## src/rtl/interp_coord_scheduler_pkg.sv

```systemverilog
// Shared types and constants for the bilinear coordinate scheduler.
// Latency: none (declarations only).
// Backpressure: not applicable.
package interp_coord_scheduler_pkg;

    localparam int COORD_W_DEF = 8;

    typedef enum logic [1:0] {
        ST_IDLE = 2'd0,
        ST_EMIT = 2'd1,
        ST_DONE = 2'd2
    } state_t;

    // Neighbour index: bit 0 selects x+1, bit 1 selects y+1
    localparam logic [1:0] CORNER_00 = 2'd0;
    localparam logic [1:0] CORNER_10 = 2'd1;
    localparam logic [1:0] CORNER_01 = 2'd2;
    localparam logic [1:0] CORNER_11 = 2'd3;

endpackage

```

## src/rtl/interp_coord_scheduler_coord_inc_clamp.sv

```systemverilog
// Edge-replicating increment: inc = min(base + 1, limit).
// Latency: combinational.
// Backpressure: not applicable.
module coord_inc_clamp #(
    parameter int W = 8
) (
    input  logic [W-1:0] base,
    input  logic [W-1:0] limit,
    output logic [W-1:0] inc
);

    // One extra bit so base = all-ones does not wrap to zero before the compare
    logic [W:0] sum;

    // Clamp the widened sum against the limit
    always_comb begin
        sum = {1'b0, base} + {{W{1'b0}}, 1'b1};
        inc = (sum > {1'b0, limit}) ? limit : sum[W-1:0];
    end

endmodule

```

## src/rtl/interp_coord_scheduler.sv

```systemverilog
// Raster-scans a frame and emits the four bilinear neighbour coordinates per base pixel.
// Latency: first beat valid the cycle after an accepted start; one beat per cycle when ready.
// Backpressure: all outputs registered and held while out_valid & !out_ready.
module interp_coord_scheduler
    import interp_coord_scheduler_pkg::*;
#(
    parameter int COORD_W = COORD_W_DEF
) (
    input  logic               clk,
    input  logic               rst,
    input  logic               start,
    input  logic [COORD_W-1:0] width_m1,
    input  logic [COORD_W-1:0] height_m1,
    output logic               out_valid,
    input  logic               out_ready,
    output logic [COORD_W-1:0] out_x,
    output logic [COORD_W-1:0] out_y,
    output logic [1:0]         out_corner,
    output logic               out_last,
    output logic               busy,
    output logic               done
);

    localparam logic [COORD_W-1:0] ONE = COORD_W'(1);

    state_t             state;
    logic [COORD_W-1:0] w_lat;
    logic [COORD_W-1:0] h_lat;
    logic [COORD_W-1:0] bx;
    logic [COORD_W-1:0] by;
    logic [1:0]         corner;

    logic [COORD_W-1:0] nxt_w;
    logic [COORD_W-1:0] nxt_h;
    logic [COORD_W-1:0] nxt_bx;
    logic [COORD_W-1:0] nxt_by;
    logic [1:0]         nxt_corner;
    logic [COORD_W-1:0] x_inc;
    logic [COORD_W-1:0] y_inc;
    logic               launch;
    logic               xfer;
    logic               frame_end;

    assign launch    = (state == ST_IDLE) && start;
    assign xfer      = (state == ST_EMIT) && out_ready;
    assign frame_end = xfer && (corner == CORNER_11) && (bx == w_lat) && (by == h_lat);

    // Next scan position: load on launch, step corner per transfer, raster step after corner 3
    always_comb begin
        nxt_w      = w_lat;
        nxt_h      = h_lat;
        nxt_bx     = bx;
        nxt_by     = by;
        nxt_corner = corner;
        if (launch) begin
            nxt_w      = width_m1;
            nxt_h      = height_m1;
            nxt_bx     = '0;
            nxt_by     = '0;
            nxt_corner = CORNER_00;
        end else if (xfer) begin
            nxt_corner = corner + 2'd1;
            if (corner == CORNER_11) begin
                if (bx < w_lat) begin
                    nxt_bx = bx + ONE;
                end else begin
                    nxt_bx = '0;
                    nxt_by = by + ONE;
                end
            end
        end
    end

    // Neighbour coordinates are derived from the next position so outputs can be registered
    coord_inc_clamp #(.W(COORD_W)) u_x_inc (
        .base  (nxt_bx),
        .limit (nxt_w),
        .inc   (x_inc)
    );

    coord_inc_clamp #(.W(COORD_W)) u_y_inc (
        .base  (nxt_by),
        .limit (nxt_h),
        .inc   (y_inc)
    );

    // Scan FSM with registered stream outputs and status flags
    always_ff @(posedge clk) begin
        if (rst) begin
            state      <= ST_IDLE;
            w_lat      <= '0;
            h_lat      <= '0;
            bx         <= '0;
            by         <= '0;
            corner     <= CORNER_00;
            out_valid  <= 1'b0;
            out_x      <= '0;
            out_y      <= '0;
            out_corner <= CORNER_00;
            out_last   <= 1'b0;
            busy       <= 1'b0;
            done       <= 1'b0;
        end else begin
            w_lat  <= nxt_w;
            h_lat  <= nxt_h;
            bx     <= nxt_bx;
            by     <= nxt_by;
            corner <= nxt_corner;
            done   <= 1'b0;
            case (state)
                ST_IDLE: begin
                    if (start) begin
                        state      <= ST_EMIT;
                        busy       <= 1'b1;
                        out_valid  <= 1'b1;
                        out_x      <= '0;
                        out_y      <= '0;
                        out_corner <= CORNER_00;
                        out_last   <= (nxt_w == '0) && (nxt_h == '0) && (nxt_corner == CORNER_11);
                    end
                end
                ST_EMIT: begin
                    if (frame_end) begin
                        state     <= ST_DONE;
                        out_valid <= 1'b0;
                        out_last  <= 1'b0;
                        busy      <= 1'b0;
                        done      <= 1'b1;
                    end else if (xfer) begin
                        out_x      <= ((nxt_corner == CORNER_10) || (nxt_corner == CORNER_11)) ? x_inc : nxt_bx;
                        out_y      <= ((nxt_corner == CORNER_01) || (nxt_corner == CORNER_11)) ? y_inc : nxt_by;
                        out_corner <= nxt_corner;
                        out_last   <= (nxt_corner == CORNER_11) && (nxt_bx == nxt_w) && (nxt_by == nxt_h);
                    end
                end
                ST_DONE: begin
                    state <= ST_IDLE;
                end
                default: begin
                    state <= ST_IDLE;
                end
            endcase
        end
    end

endmodule

```

## config.mk

```make
export PLATFORM = ihp-sg13g2
export DESIGN_NAME = interp_coord_scheduler
export DESIGN_NICKNAME = d
export VERILOG_FILES = /design/src/rtl/interp_coord_scheduler_pkg.sv /design/src/rtl/interp_coord_scheduler_coord_inc_clamp.sv /design/src/rtl/interp_coord_scheduler.sv
export SDC_FILE = /design/constraint.sdc
export NUM_CORES = 1
export LEC_CHECK = 0
export ABC_AREA = 1
export BUFFER_PORTS_ARGS = -buffer_cell sg13g2_buf_1
export CAP_MARGIN = 20
export CELL_PAD_IN_SITES_DETAIL_PLACEMENT = 1
export CELL_PAD_IN_SITES_GLOBAL_PLACEMENT = 1
export CORE_MARGIN = 24
export CORE_UTILIZATION = 46
export CTS_CLUSTER_SIZE = 6
export DETAILED_ROUTE_END_ITERATION = 10
export MAX_ROUTING_LAYER = Metal4
export PLACE_DENSITY = 0.82
export SYNTH_ARGS = -nofsm -noshare
export SYNTH_HDL_FRONTEND = slang
export SYNTH_SLANG_ARGS = --single-unit
```

## constraint.sdc

```tcl
create_clock -name clk -period 2.4 [get_ports clk]
set_input_delay 0.24 -clock clk [delete_from_list [all_inputs] [get_ports clk]]
set_output_delay 0.24 -clock clk [all_outputs]
set_load 0.03 [all_outputs]
```

Word-level counts from Yosys, hierarchy flattened
Cells that the tools add are included.
{ "word_totals": {"register_bits": 57, "word_cells": 93} }
{ "op_classes": {"add_sub_neg": 5, "magnitude_cmp": 3, "n_eq_ne": 14, "mux": 38, "n_bitwise": 1, "n_reduce_logical": 20} }
{ "ops": {"columns": ["op", "n"], "rows": [
  ["8-bit two-way mux", 19],
  ["8-bit equality test", 4],
  ["8-bit one-hot mux with 2 select lines", 2],
  ["8-bit by 1-bit adder with 9-bit output, second input constant", 2],
  ["9-bit by 8-bit > comparator with 1-bit output", 2],
  ["8-bit by 1-bit adder with 8-bit output, second input constant", 2],
  ["8-bit zero test", 2],
  ["2-bit two-way mux", 7],
  ["1-bit logical AND", 9],
  ["8-bit less-than comparator", 1],
  ["2-bit inequality test, second input constant", 4],
  ["2-bit one-hot mux with 2 select lines", 2],
  ["2-bit equality test, second input constant", 3],
  ["1-bit two-way mux", 6],
  ["3-bit AND reduction", 2],
  ["2-bit by 1-bit equality test with 1-bit output, second input constant", 2],
  ["1-bit one-hot mux with 2 select lines", 2],
  ["4-bit AND reduction", 1],
  ["3-bit inequality test, second input constant", 1],
  ["2-bit by 1-bit adder with 2-bit output, second input constant", 1],
  ["2-bit zero test", 1],
  ["1-bit logical OR", 2],
  ["2-bit AND reduction", 1],
  ["2-bit nonzero test", 1],
  ["2 further kinds", 2]
]} }

Depth between registers and ports, before layout
Gate-level depths: netlist (run 1).
{ "depth": {"depth_word": 12, "ltp_mapped": 29, "depth_no_buf": 28} }

Modules after synthesis
Synthesis (run 1) repeated with hierarchy kept, for this count alone.
{ "unflattened": {"cells_unflattened": 619, "area_unflattened_um2": 7413.3} }
{ "modules_own_cells": {"columns": ["mod", "instances", "cells_per_inst", "area_each_um2"], "rows": [
  ["interp_coord_scheduler", 1, 443, 5972.6],
  ["coord_inc_clamp", 2, 88, 720.3]
]} }

Worst setup path before layout (run 1)
OpenSTA, ideal clock, no wires.
{ "synth_path": {"path_type": "register -> register", "start": "register bx[5]", "end": "register out_y[1]", "arrival_ns": 2.049, "t_required_ns": 2.276, "slack_ns": 0.227, "stages_incl_launch_ff": 24, "path_buffers": 1, "period_less_slack_ns": 2.173, "cell_sequence": "dfrbpq_1 > inv_4 > nand2_2 > inv_2 > nor2_2 > nand2_1 > nor2_2 > nand3_1 > nand2_2 > nand4_1 > xnor2_1 > nand3_1 > nor3_2 > nand3_1 > nand2_2 > a21oi_2 > nand2_2 > nand3_1 > buf_4 > nand2_2 > nand3_1 > nand2_1 > nand2_2 > a21oi_2"} }
{ "synth_between": {"elab_chain_len": 12, "word_cells_on_any_way": 17, "cone_classes": "1 x add/sub; 2 x order compare; 2 x eq/ne; 9 x mux; 3 x reduce/logical"} }
{ "synth_rtl": {"columns": ["element", "line_no", "text"], "rows": [
  ["from (decl)", "interp_coord_scheduler.sv:29", "logic [COORD_W-1:0] bx;"],
  ["from (signal assigned)", "interp_coord_scheduler.sv:106", "bx <= nxt_bx;"],
  ["8-bit less-than comparator", "interp_coord_scheduler.sv:64", "if (bx < w_lat) begin"],
  ["8-bit two-way mux", "interp_coord_scheduler.sv:64", null],
  ["8-bit two-way mux", "interp_coord_scheduler.sv:63", "if (corner == CORNER_11) begin"],
  ["8-bit two-way mux", "interp_coord_scheduler.sv:61", "end else if (xfer) begin"],
  ["8-bit two-way mux", "interp_coord_scheduler.sv:55", "if (launch) begin"],
  ["8-bit by 1-bit adder with 9-bit output", "interp_coord_scheduler_coord_inc_clamp.sv:17", "sum = {1'b0, base} + {{W{1'b0}}, 1'b1};"],
  ["9-bit by 8-bit > comparator with 1-bit output", "interp_coord_scheduler_coord_inc_clamp.sv:18", "inc = (sum > {1'b0, limit}) ? limit : sum[W-1:0];"],
  ["8-bit two-way mux", "interp_coord_scheduler_coord_inc_clamp.sv:18", null],
  ["8-bit two-way mux", "interp_coord_scheduler.sv:131", "out_y <= ((nxt_corner == CORNER_01) || (nxt_corner == CORNER_11)) ? y_inc : nxt_by;"],
  ["8-bit two-way mux", "interp_coord_scheduler.sv:129", "end else if (xfer) begin"],
  ["8-bit two-way mux", "interp_coord_scheduler.sv:123", "if (frame_end) begin"],
  ["8-bit one-hot mux with 2 select lines", "interp_coord_scheduler.sv:110", "case (state)"],
  ["to (signal assigned)", "interp_coord_scheduler.sv:131", null],
  ["to (decl)", "interp_coord_scheduler.sv:17", "output logic [COORD_W-1:0] out_y,"]
]} }
Parallel ways exist; a longest one is shown, timed or not. The select of a mux whose other input is x is not followed.
A chain may end at the register's enable or synchronous reset.

Final worst setup path (run 1)
{ "layout_path": {"start": "register bx[7]", "end": "register out_x[3]"} }
{ "layout_between": {"elab_chain_len": 12, "word_cells_on_any_way": 18, "cone_classes": "2 x add/sub; 2 x order compare; 2 x eq/ne; 9 x mux; 3 x reduce/logical"} }
{ "layout_rtl": {"columns": ["element", "line_no", "text"], "rows": [
  ["8-bit by 1-bit adder with 8-bit output or 8-bit less-than comparator (tied branches)", "interp_coord_scheduler.sv:65, interp_coord_scheduler.sv:64", null],
  ["8-bit two-way mux", "interp_coord_scheduler.sv:64", null],
  ["8-bit two-way mux", "interp_coord_scheduler.sv:63", null],
  ["8-bit two-way mux", "interp_coord_scheduler.sv:61", null],
  ["8-bit two-way mux", "interp_coord_scheduler.sv:55", null],
  ["8-bit by 1-bit adder with 9-bit output", "interp_coord_scheduler_coord_inc_clamp.sv:17", null],
  ["9-bit by 8-bit > comparator with 1-bit output", "interp_coord_scheduler_coord_inc_clamp.sv:18", null],
  ["8-bit two-way mux", "interp_coord_scheduler_coord_inc_clamp.sv:18", null],
  ["8-bit two-way mux", "interp_coord_scheduler.sv:130", "out_x <= ((nxt_corner == CORNER_10) || (nxt_corner == CORNER_11)) ? x_inc : nxt_bx;"],
  ["8-bit two-way mux", "interp_coord_scheduler.sv:129", null],
  ["8-bit two-way mux", "interp_coord_scheduler.sv:123", null],
  ["8-bit one-hot mux with 2 select lines", "interp_coord_scheduler.sv:110", null],
  ["to (signal assigned)", "interp_coord_scheduler.sv:130", null],
  ["to (decl)", "interp_coord_scheduler.sv:16", "output logic [COORD_W-1:0] out_x,"]
]} }
Parallel ways exist; a longest one is shown, timed or not. The select of a mux whose other input is x is not followed.

==> results of run 1 <==
-- per-layer routing --
layer	wire length [um]	share of wire [%]
Metal3	9040	46
Metal5	0	0
Metal4	663	3.3
Metal2	10200	51
-- cell families (layout without fill, tap and decap cells) --
group / count (synthesis) / after routing
simple gates: 311 / 311
flops: 57 / 57
xor+xnor: 23 / 23
other cells: 1 / 57
compound gates: 102 / 102
buf+inv: 86 / 236
-- cells in the final DEF (no fill, tap or decap), drive strengths merged --
| cell | count |
|---|---|
| nand2 | 136 |
| nand3b | 2 |
| and2 | 1 |
| nor4 | 6 |
| nand4 | 7 |
| xor2 | 7 |
| a21oi | 56 |
| dfrbpq | 57 |
| nor2b | 10 |
| tiehi | 57 |
| inv | 64 |
| nor2 | 96 |
| nand2b | 11 |
| nor3 | 6 |
| a22oi | 2 |
| buf | 172 |
| nand3 | 36 |
| a21o | 12 |
| xnor2 | 16 |
| o21ai | 32 |
-- flip-flops by register name, indices dropped and copies added, names as in the netlist --
signal      flops
busy            1
bx              8
by              8
corner          2
done            1
h_lat           8
out_corner      2
out_last        1
out_x           8
out_y           8
state           2
w_lat           8
-- where the power goes --
| part | switching [W] | internal [W] |
|---|---|---|
| clock | 0.000312 | 0.000510 |
| sequential | 0.0000119 | 0.00132 |
| combinational | 0.000185 | 0.0000882 |
-- how the worst min path moves through the flow --
stage,start,end,slack [ns],cells after the start
5_1_grt,rst,out_y[1],0.11,2
3_3_place_gp,out_corner[1],out_corner[1],0.29,2
3_5_place_dp,out_x[0],out_x[0],0.30,2
6_report,rst,out_y[1],0.12,2
2_1_floorplan,rst,corner[1],0.30,1
4_1_cts,rst,out_y[1],0.11,2
-- per-stage QoR --
step / setup TNS (ns) / std cells
4_1_cts: -0.00943 / 746
2_1_floorplan: 0 / 636
3_5_place_dp: -1.12 / 705
5_1_grt: -5.49 / 786
6_report: -2.12 / 786
3_3_place_gp: 0 / 705
-- cell type report --
| cell class | instances | area (um^2) |
|---|---|---|
| tie | 57 | 414 |
| timing repair buffer | 155 | 1180 |
| sequential | 57 | 2800 |
| fill | 1159 | 5920 |
| multi-input combinational | 436 | 4110 |
| clock inverter | 7 | 38.1 |
| clock buffer | 17 | 392 |
| inverter | 57 | 357 |
-- repair_timing --
item / 4_1_cts / 5_1_grt
resized for setup: 8 / 49
pin swaps: 7 / 31
endpoints found under the setup margin: 16 / 17
setup buffers: 17 / 43
==> metrics.txt, run 1 <==
crit-path max cell delay=0.21 ns; CP max-delay cell=dfrbpq_1; Final ANT Viol Nets=0; Synth Register Bits=57; Remaining DRCs=0; RR Startpoint=bx[7]; Layout Nets=801; Die ar.=30,300 um^2; top cells by count, synth=111 x nand2_1, 84 x nor2_1, 57 x dfrbpq_1; reg-to-reg endpoint=out_x[3]; RSZ-0062 raised after global routing=yes; total CTS buffers=17; xor/xnor share of the synthesized area=4.57%; DR iter-0 viols=234; cell count after synthesis=580; pre-CTS WS=-0.145 ns; Port Buffers=41; Max Cap Viol=0; max-slew violation count=0; clock root buffer master=buf_4; Post-Route Utilization=61.1%; H-tree depth=4; Core Region=15,200 um^2; worst r2r path cells=28; DR pass1 iterations=5; Max transition margin=85.4%; most used cell along the critical path=buf_1; GRT Residual Overflow=0; CTS tree=done; Hold Vio Cnt, Final=0; CTS max path bufs=2; Synth top area share=38.2%; PnR Total Power=0.00243 W; Worst EP arrival=2.82 ns; CTS Sinks=57; Seq/Total Area, Yosys=38.2%; worst-margin pin slew=0.366 ns; initial antenna violation count=0; CP bufs+invs=14; launch point of the worst path=bx[7]; Synth Cell Area=7310 um^2; Compound-Gate Fraction of Synth Area=13.6%; largest net degree at the start of global routing=17; detailed-route wire length=19.9 mm; n_taps=0; Crit Path Class=reg -> reg; final worst slack=-0.219 ns; clock transition at the registers of the reported paths=0.03 ns; Vias per Instance=5.65; RD Place Congestion=0.595; Metal3 usage=13.7%; Main synth FF type=dfrbpq_1; first-pass GRT wire length=28.5 mm; HP Class=in -> reg; main combinational cell family by area after synthesis=simple AND/OR/NAND/NOR gates; simple-gate area share of the yosys netlist=35.7%; global route hottest layer=Metal2; Hold WS=0.119 ns; max-fanout violation count=1; num ports=42; maximum vdd drop=4.92 mV; initial core utilization=48.1%; area of all placed cells without fillers=9290 um^2; share of post-route cells with drive strength above 1=17.8%; run status=finished, violations left; Levels on crit path=28; Critical Path End Type=flip-flop; Synth cell types=30; Die W=174 um; Ant. Diodes=0; GR Layer Usage Metal4=0%; P_leak=315 nW; Pwr Density=261 nW/um^2; die height=174 um; Startpoint Class=flip-flop; Post-DP HPWL=14.3 mm; crit-path leading delay family=buffers and inverters; Metal2 usage=18.9%; multiplexer share of the synthesized area=0%; Tcrit/Tclk final=109%; most common cell in the synthesized netlist=nand2_1; Skew-Pair Late Insertion Delay=0.33 ns; via count=4,442; Overall Global Routing Usage=11.1%; Setup crit end=out_x[3]; synth warn=1; area grow syn2layout=27.0%; vias in the first global route=4,525; wire per inst=25.3 um; CTS Hold Buffers Added=0; violated checks=fanout limit, setup timing; main area contributors after synthesis=dfrbpq_1 38%, nand2_1 11%, nor2_1 8.3%; clk_skew=0.00522 ns; dominant cell type by area after synthesis=dfrbpq_1; final count of negative-setup-slack endpoints=16; Final min period=2.62 ns; CP required=2.60 ns; area of placed instances=8210 um^2; Avg Cell Area, Syn=12.6 um^2; R2R Setup Slk=-0.22 ns; num rows=32; Fmax achieved=0.382 GHz; maximum net fanout on the critical path=4
Note: power is estimated with default switching activity, not from simulation.
==> inputs of run 2 (changes only) <==
--- a/config.mk
+++ b/config.mk
@@ -5,13 +5,13 @@
 export SDC_FILE = /design/constraint.sdc
 export NUM_CORES = 1
 export LEC_CHECK = 0
-export ABC_AREA = 1
 export BUFFER_PORTS_ARGS = -buffer_cell sg13g2_buf_1
 export CAP_MARGIN = 20
 export CELL_PAD_IN_SITES_DETAIL_PLACEMENT = 1
 export CELL_PAD_IN_SITES_GLOBAL_PLACEMENT = 1
+export CORE_ASPECT_RATIO = 2
 export CORE_MARGIN = 24
-export CORE_UTILIZATION = 46
+export CORE_UTILIZATION = 47
 export CTS_CLUSTER_SIZE = 6
 export DETAILED_ROUTE_END_ITERATION = 10
 export MAX_ROUTING_LAYER = Metal4
==> metrics.txt, run 2 <==
Tcrit/Tclk final=123%; H-tree depth=4; maximum net fanout on the critical path=7; DR pass1 iterations=5; Overall Global Routing Usage=17.0%; Die ar.=32,400 um^2; Layout Nets=916; crit-path max cell delay=0.23 ns; Hold Vio Cnt, Final=0; Ant. Diodes=0; Synth cell types=35; total CTS buffers=17; HP Class=in -> reg; num rows=47; CTS Sinks=57; GRT Residual Overflow=0; Hold Path Depth=2; clk_skew=0.00619 ns; final worst slack=-0.542 ns; main area contributors after synthesis=dfrbpq_1 35%, xnor2_1 6.8%, nor2_1 6.3%; max-slew violation count=0; Fill cells=1,177; CP required=2.54 ns; num ports=42; area grow syn2layout=42.4%; worst-margin pin slew=0.336 ns; Final ANT Viol Nets=0; Critical Path End Type=flip-flop; CP bufs+invs=3; Finished Layout Cells=901; CTS tree=done; Synth Cell Area=7920 um^2; worst-path cell chain=nand2b_1 > a21oi_1 > or3_1 > a221oi_1 > buf_4 > buf_1 > nor4_2 > nand3_1 > xor2_1 > a221oi_1 > buf_2 > a21oi_2 > or3_1 > a21oi_2 > o21ai_1 > a221oi_1; CTS max path bufs=2; CP max-delay cell=nand3_1; Avg Cell Area, Syn=13.7 um^2; placed insts=796; RR Startpoint=bx[0]; area of the multi-input gates=4820 um^2; max-fanout violation count=1; top cells by count, synth=69 x nor2_1, 57 x dfrbpq_1, 49 x o21ai_1; run status=finished, violations left; Worst EP arrival=3.08 ns; Hold Startpoint=rst; initial antenna violation count=0; worst r2r path cells=16; initial core utilization=48.6%; first-pass GRT wire length=43.0 mm; Vias per Instance=7.18; Core Region=16,300 um^2; crit-path leading delay family=compound AO/OA/AOI/OAI gates; Post-DP HPWL=19.3 mm; most common cell in the synthesized netlist=nor2_1; final count of negative-setup-slack endpoints=16; violated checks=fanout limit, setup timing; Die W=140 um; Max transition margin=86.6%; sequential cell area=2810 um^2; Seq/Total Area, Yosys=35.3%; n_taps=0; cell count after synthesis=580; Synth top area share=35.3%; Synth Register Bits=57; Remaining DRCs=0; largest net degree at the start of global routing=17; Main synth FF type=dfrbpq_1; Skew-Pair Late Insertion Delay=0.30 ns; clock transition at the registers of the reported paths=0.03 ns; die height=232 um; detailed-route wire length=34.7 mm; commonest non-fill, non-tap cell in the layout=buf_1; DR iter-0 viols=759; Pwr Density=275 nW/um^2; P_leak=267 nW; most frequent cells in the layout=238 x buf_1, 58 x nor2_1, 57 x tiehi; setup tns final=-6.56 ns; synth warn=1; Max Cap Viol=0; CTS Hold Buffers Added=0; Crit Path Class=reg -> reg; clock root buffer master=buf_8; share of post-route cells with drive strength above 1=14.1%; area of all placed cells without fillers=11,300 um^2; maximum vdd drop=3.84 mV; Post-Route Utilization=69.2%; Port Buffers=41; RSZ-0062 raised after global routing=yes; Hold Path End=out_y[7]; R2R Setup Slk=-0.54 ns; vias in the first global route=5,606; via count=6,471; RD Place Congestion=0.629; most used cell along the critical path=a221oi_1; Fmax achieved=0.340 GHz; reg-to-reg endpoint=out_x[6]; dominant cell type by area after synthesis=dfrbpq_1; Final min period=2.94 ns; wire per inst=38.5 um; Startpoint Class=flip-flop; area of placed instances=9470 um^2
[run 2: per-layer routing]
layer	global-route usage [%]	share of wire (%)	vias up	routed length, um
Metal1	-	-	2627	-
Metal2	35.9	48	3132	16800
Metal3	12.8	30	712	10600
Metal4	3.41	21	0	7320
Metal5	-	0	-	0
[run 2: cell families (layout without fill, tap and decap cells)]
logic type / after synthesis / in the layout / share of synthesized area (%)
AO/OA/AOI/OAI: 130 / 130 / 16.8
XOR/XNOR: 52 / 52 / 9.53
buffers and inverters: 65 / 330 / 6.53
flip-flops: 57 / 57 / 35.3
multiplexers: 10 / 10 / 2.31
other: 1 / 57 / 0.0916
AND/OR/NAND/NOR: 265 / 265 / 29.5
[run 2: cell type report]
class,instances,share of cell area (%)
clock buffer,17,6.64
clock inverter,7,0.338
inverter,19,0.965
multi-input combinational,457,42.7
sequential,57,24.9
tie,57,3.67
timing repair buffer,287,20.8
[run 2: worst max path at each step]
stage | slack, ns | startpoint | to | depth (start not counted)
6_report | -0.54 | bx[0] | out_x[6] | 16
5_1_grt | -0.71 | bx[2] | out_y[4] | 24
4_1_cts | -0.13 | w_lat[2] | out_y[4] | 16
3_5_place_dp | -0.26 | out_ready | out_x[6] | 15
3_3_place_gp | -0.16 | out_ready | out_x[6] | 18
2_1_floorplan | -0.11 | bx[3] | out_y[2] | 16
[run 2: repair_timing]
action / 4_1_cts / 5_1_grt
setup endpoints to repair: 14 / 17
resized for setup: 40 / 49
setup buffers: 53 / 36
pin swaps: 43 / 61
[run 2: where the power goes]
part | internal (W) | total [W] | switching (W)
sequential | 0.00131 | 0.00133 | 0.0000140
clock | 0.00101 | 0.00143 | 0.000422
combinational | 0.000125 | 0.000353 | 0.000228
total | 0.00244 | 0.00311 | 0.000664
[run 2: stage by stage]
stage	total power, W	hold slack, ns	setup slack, ns
floorplan	0.00150	0.320	-0.111
global placement	0.00159	0.276	-0.163
detailed placement	0.00160	0.278	-0.261
CTS	0.00303	0.156	-0.133
global route	0.00318	0.182	-0.707
finish	0.00311	0.188	-0.542
==> inputs of run 3 (changes only) <==
--- a/config.mk
+++ b/config.mk
@@ -7,15 +7,15 @@
 export LEC_CHECK = 0
 export BUFFER_PORTS_ARGS = -buffer_cell sg13g2_buf_1
 export CAP_MARGIN = 20
-export CELL_PAD_IN_SITES_DETAIL_PLACEMENT = 1
-export CELL_PAD_IN_SITES_GLOBAL_PLACEMENT = 1
+export CELL_PAD_IN_SITES_DETAIL_PLACEMENT = 2
+export CELL_PAD_IN_SITES_GLOBAL_PLACEMENT = 2
 export CORE_ASPECT_RATIO = 2
 export CORE_MARGIN = 24
-export CORE_UTILIZATION = 47
+export CORE_UTILIZATION = 39
 export CTS_CLUSTER_SIZE = 6
 export DETAILED_ROUTE_END_ITERATION = 10
 export MAX_ROUTING_LAYER = Metal4
-export PLACE_DENSITY = 0.82
+export PLACE_DENSITY = 0.83
 export SYNTH_ARGS = -nofsm -noshare
 export SYNTH_HDL_FRONTEND = slang
 export SYNTH_SLANG_ARGS = --single-unit
==> metrics.txt, run 3 (same netlist as run 2, synthesis figures left out) <==
Layout Nets=879; GRT Residual Overflow=0; run status=finished, violations left; Metal3 wire len=12.2 mm; Remaining DRCs=0; Worst EP arrival=3.18 ns; wire per inst=45.3 um; Finished Layout Cells=864; initial antenna violation count=0; die height=250 um; pre-CTS WS=-0.381 ns; PnR Total Power=0.00317 W; detailed-route wire length=39.1 mm; final count of negative-setup-slack endpoints=16; Die W=149 um; Fill cells=1,270; Final min period=3.02 ns; Pwr Density=289 nW/um^2; RSZ-0062 raised after global routing=yes; placed insts=788; worst-margin pin slew=0.357 ns; area grow syn2layout=38.4%; maximum net fanout on the critical path=8; Critical Path End Type=flip-flop; Final ANT Viol Nets=0; vias in the first global route=5,932; violated checks=fanout limit, setup timing; maximum vdd drop=11.8 mV; most frequent cells in the layout=203 x buf_1, 64 x nor2_1, 57 x tiehi; CTS tree=done; HP Class=in -> reg; CTS Hold Buffers Added=0; Tcrit/Tclk final=126%; n_taps=0; Core Region=19,700 um^2; sequential cell area=2810 um^2; RD Place Congestion=0.617; CP required=2.56 ns; Metal2 WL=20.5 mm; clk_skew=0.00930 ns; area of the multi-input gates=4810 um^2; setup tns final=-7.86 ns; Max Cap Viol=0; first-pass GRT wire length=51.1 mm; largest net degree at the start of global routing=17; DR iter-0 viols=742; Max transition margin=85.8%; CTS max path bufs=2; H-tree depth=4; Skew-Pair Late Insertion Delay=0.31 ns; max-slew violation count=0; Die ar.=37,100 um^2; clock transition at the registers of the reported paths=0.03 ns; via count=6,394; initial core utilization=40.2%; total CTS buffers=17; P_leak=597 nW; Overall Global Routing Usage=18.2%; clock root buffer master=buf_8; CTS Sinks=57; Fmax achieved=0.331 GHz; commonest non-fill, non-tap cell in the layout=buf_1; Hold Vio Cnt, Final=0; num rows=52; Crit Path Class=reg -> reg; Startpoint Class=flip-flop; Metal4 WL=6.46 mm; share of post-route cells with drive strength above 1=13.7%; DR pass1 iterations=5; num ports=42; Port Buffers=41; max-fanout violation count=1; Post-Route Utilization=55.6%; final worst slack=-0.623 ns; Post-DP HPWL=21.5 mm; Ant. Diodes=0; Vias per Instance=7.40
-- run 3: cell types whose count changed in the layout (fill, tap and decap cells not counted), sizes merged --
cell  delta
buf     -37
-- run 3: per-stage QoR --
| stage | area (um^2) | hold WS [ns] |
|---|---|---|
| 2_1_floorplan | 8330 | 0.320 |
| 3_3_place_gp | 9380 | 0.279 |
| 3_5_place_dp | 9380 | 0.285 |
| 4_1_cts | 10600 | 0.155 |
| 5_1_grt | 11000 | 0.180 |
| 6_report | 11000 | 0.212 |
-- run 3: path summary, 6_finish.rpt --
check	to	slack, ns	from	cells after the start
setup / recovery	out_x[5]	-0.62	w_lat[3]	18
hold / removal	out_y[7]	0.21	rst	2
hold reg to reg	out_x[7]	0.30	out_x[7]	2
setup reg to reg	out_x[5]	-0.62	w_lat[3]	18
-- run 3: per-layer routing --
| layer | share of wire (%) | global-route usage, % |
|---|---|---|
| Metal5 | 0 | - |
| Metal4 | 17 | 3.64 |
| Metal2 | 52 | 38.1 |
| Metal3 | 31 | 14.1 |
-- run 3: area by class of cell --
class,instances,share of cell area [%]
Inverter,19,0.960
Clock inverter,7,0.348
Timing Repair Buffer,250,18.6
Multi-Input combinational cell,457,43.9
Sequential cell,57,25.6
Tie cell,57,3.77
Clock buffer,17,6.84
-- run 3: timing repair --
action                                  CTS  global route
gates resized for setup                  36            46
setup buffers                            37            27
endpoints found under the setup margin   16            19
pin swaps                                37            48
-- run 3: power breakdown --
group / switching [W] / total, W / internal (W)
combinational: 0.000242 / 0.000370 / 0.000127
clock: 0.000469 / 0.00148 / 0.00101
sequential: 0.0000138 / 0.00133 / 0.00131
total: 0.000725 / 0.00317 / 0.00245
-- run 3: worst max-delay path, stage by stage, from the launching register on --
cell and delay, ns:
dfrbpq_1 0.20, buf_1 0.13, a221oi_1 0.10, buf_2 0.11, nor4_2 0.18, a221oi_1 0.14
buf_4 0.15, buf_1 0.10, or2_1 0.19, nor2_1 0.22, xor2_1 0.29, nor2_2 0.08
o21ai_1 0.14, o21ai_1 0.11, or3_1 0.23, buf_1 0.11, a21o_1 0.17, nand3_1 0.09
nand3_1 0.14
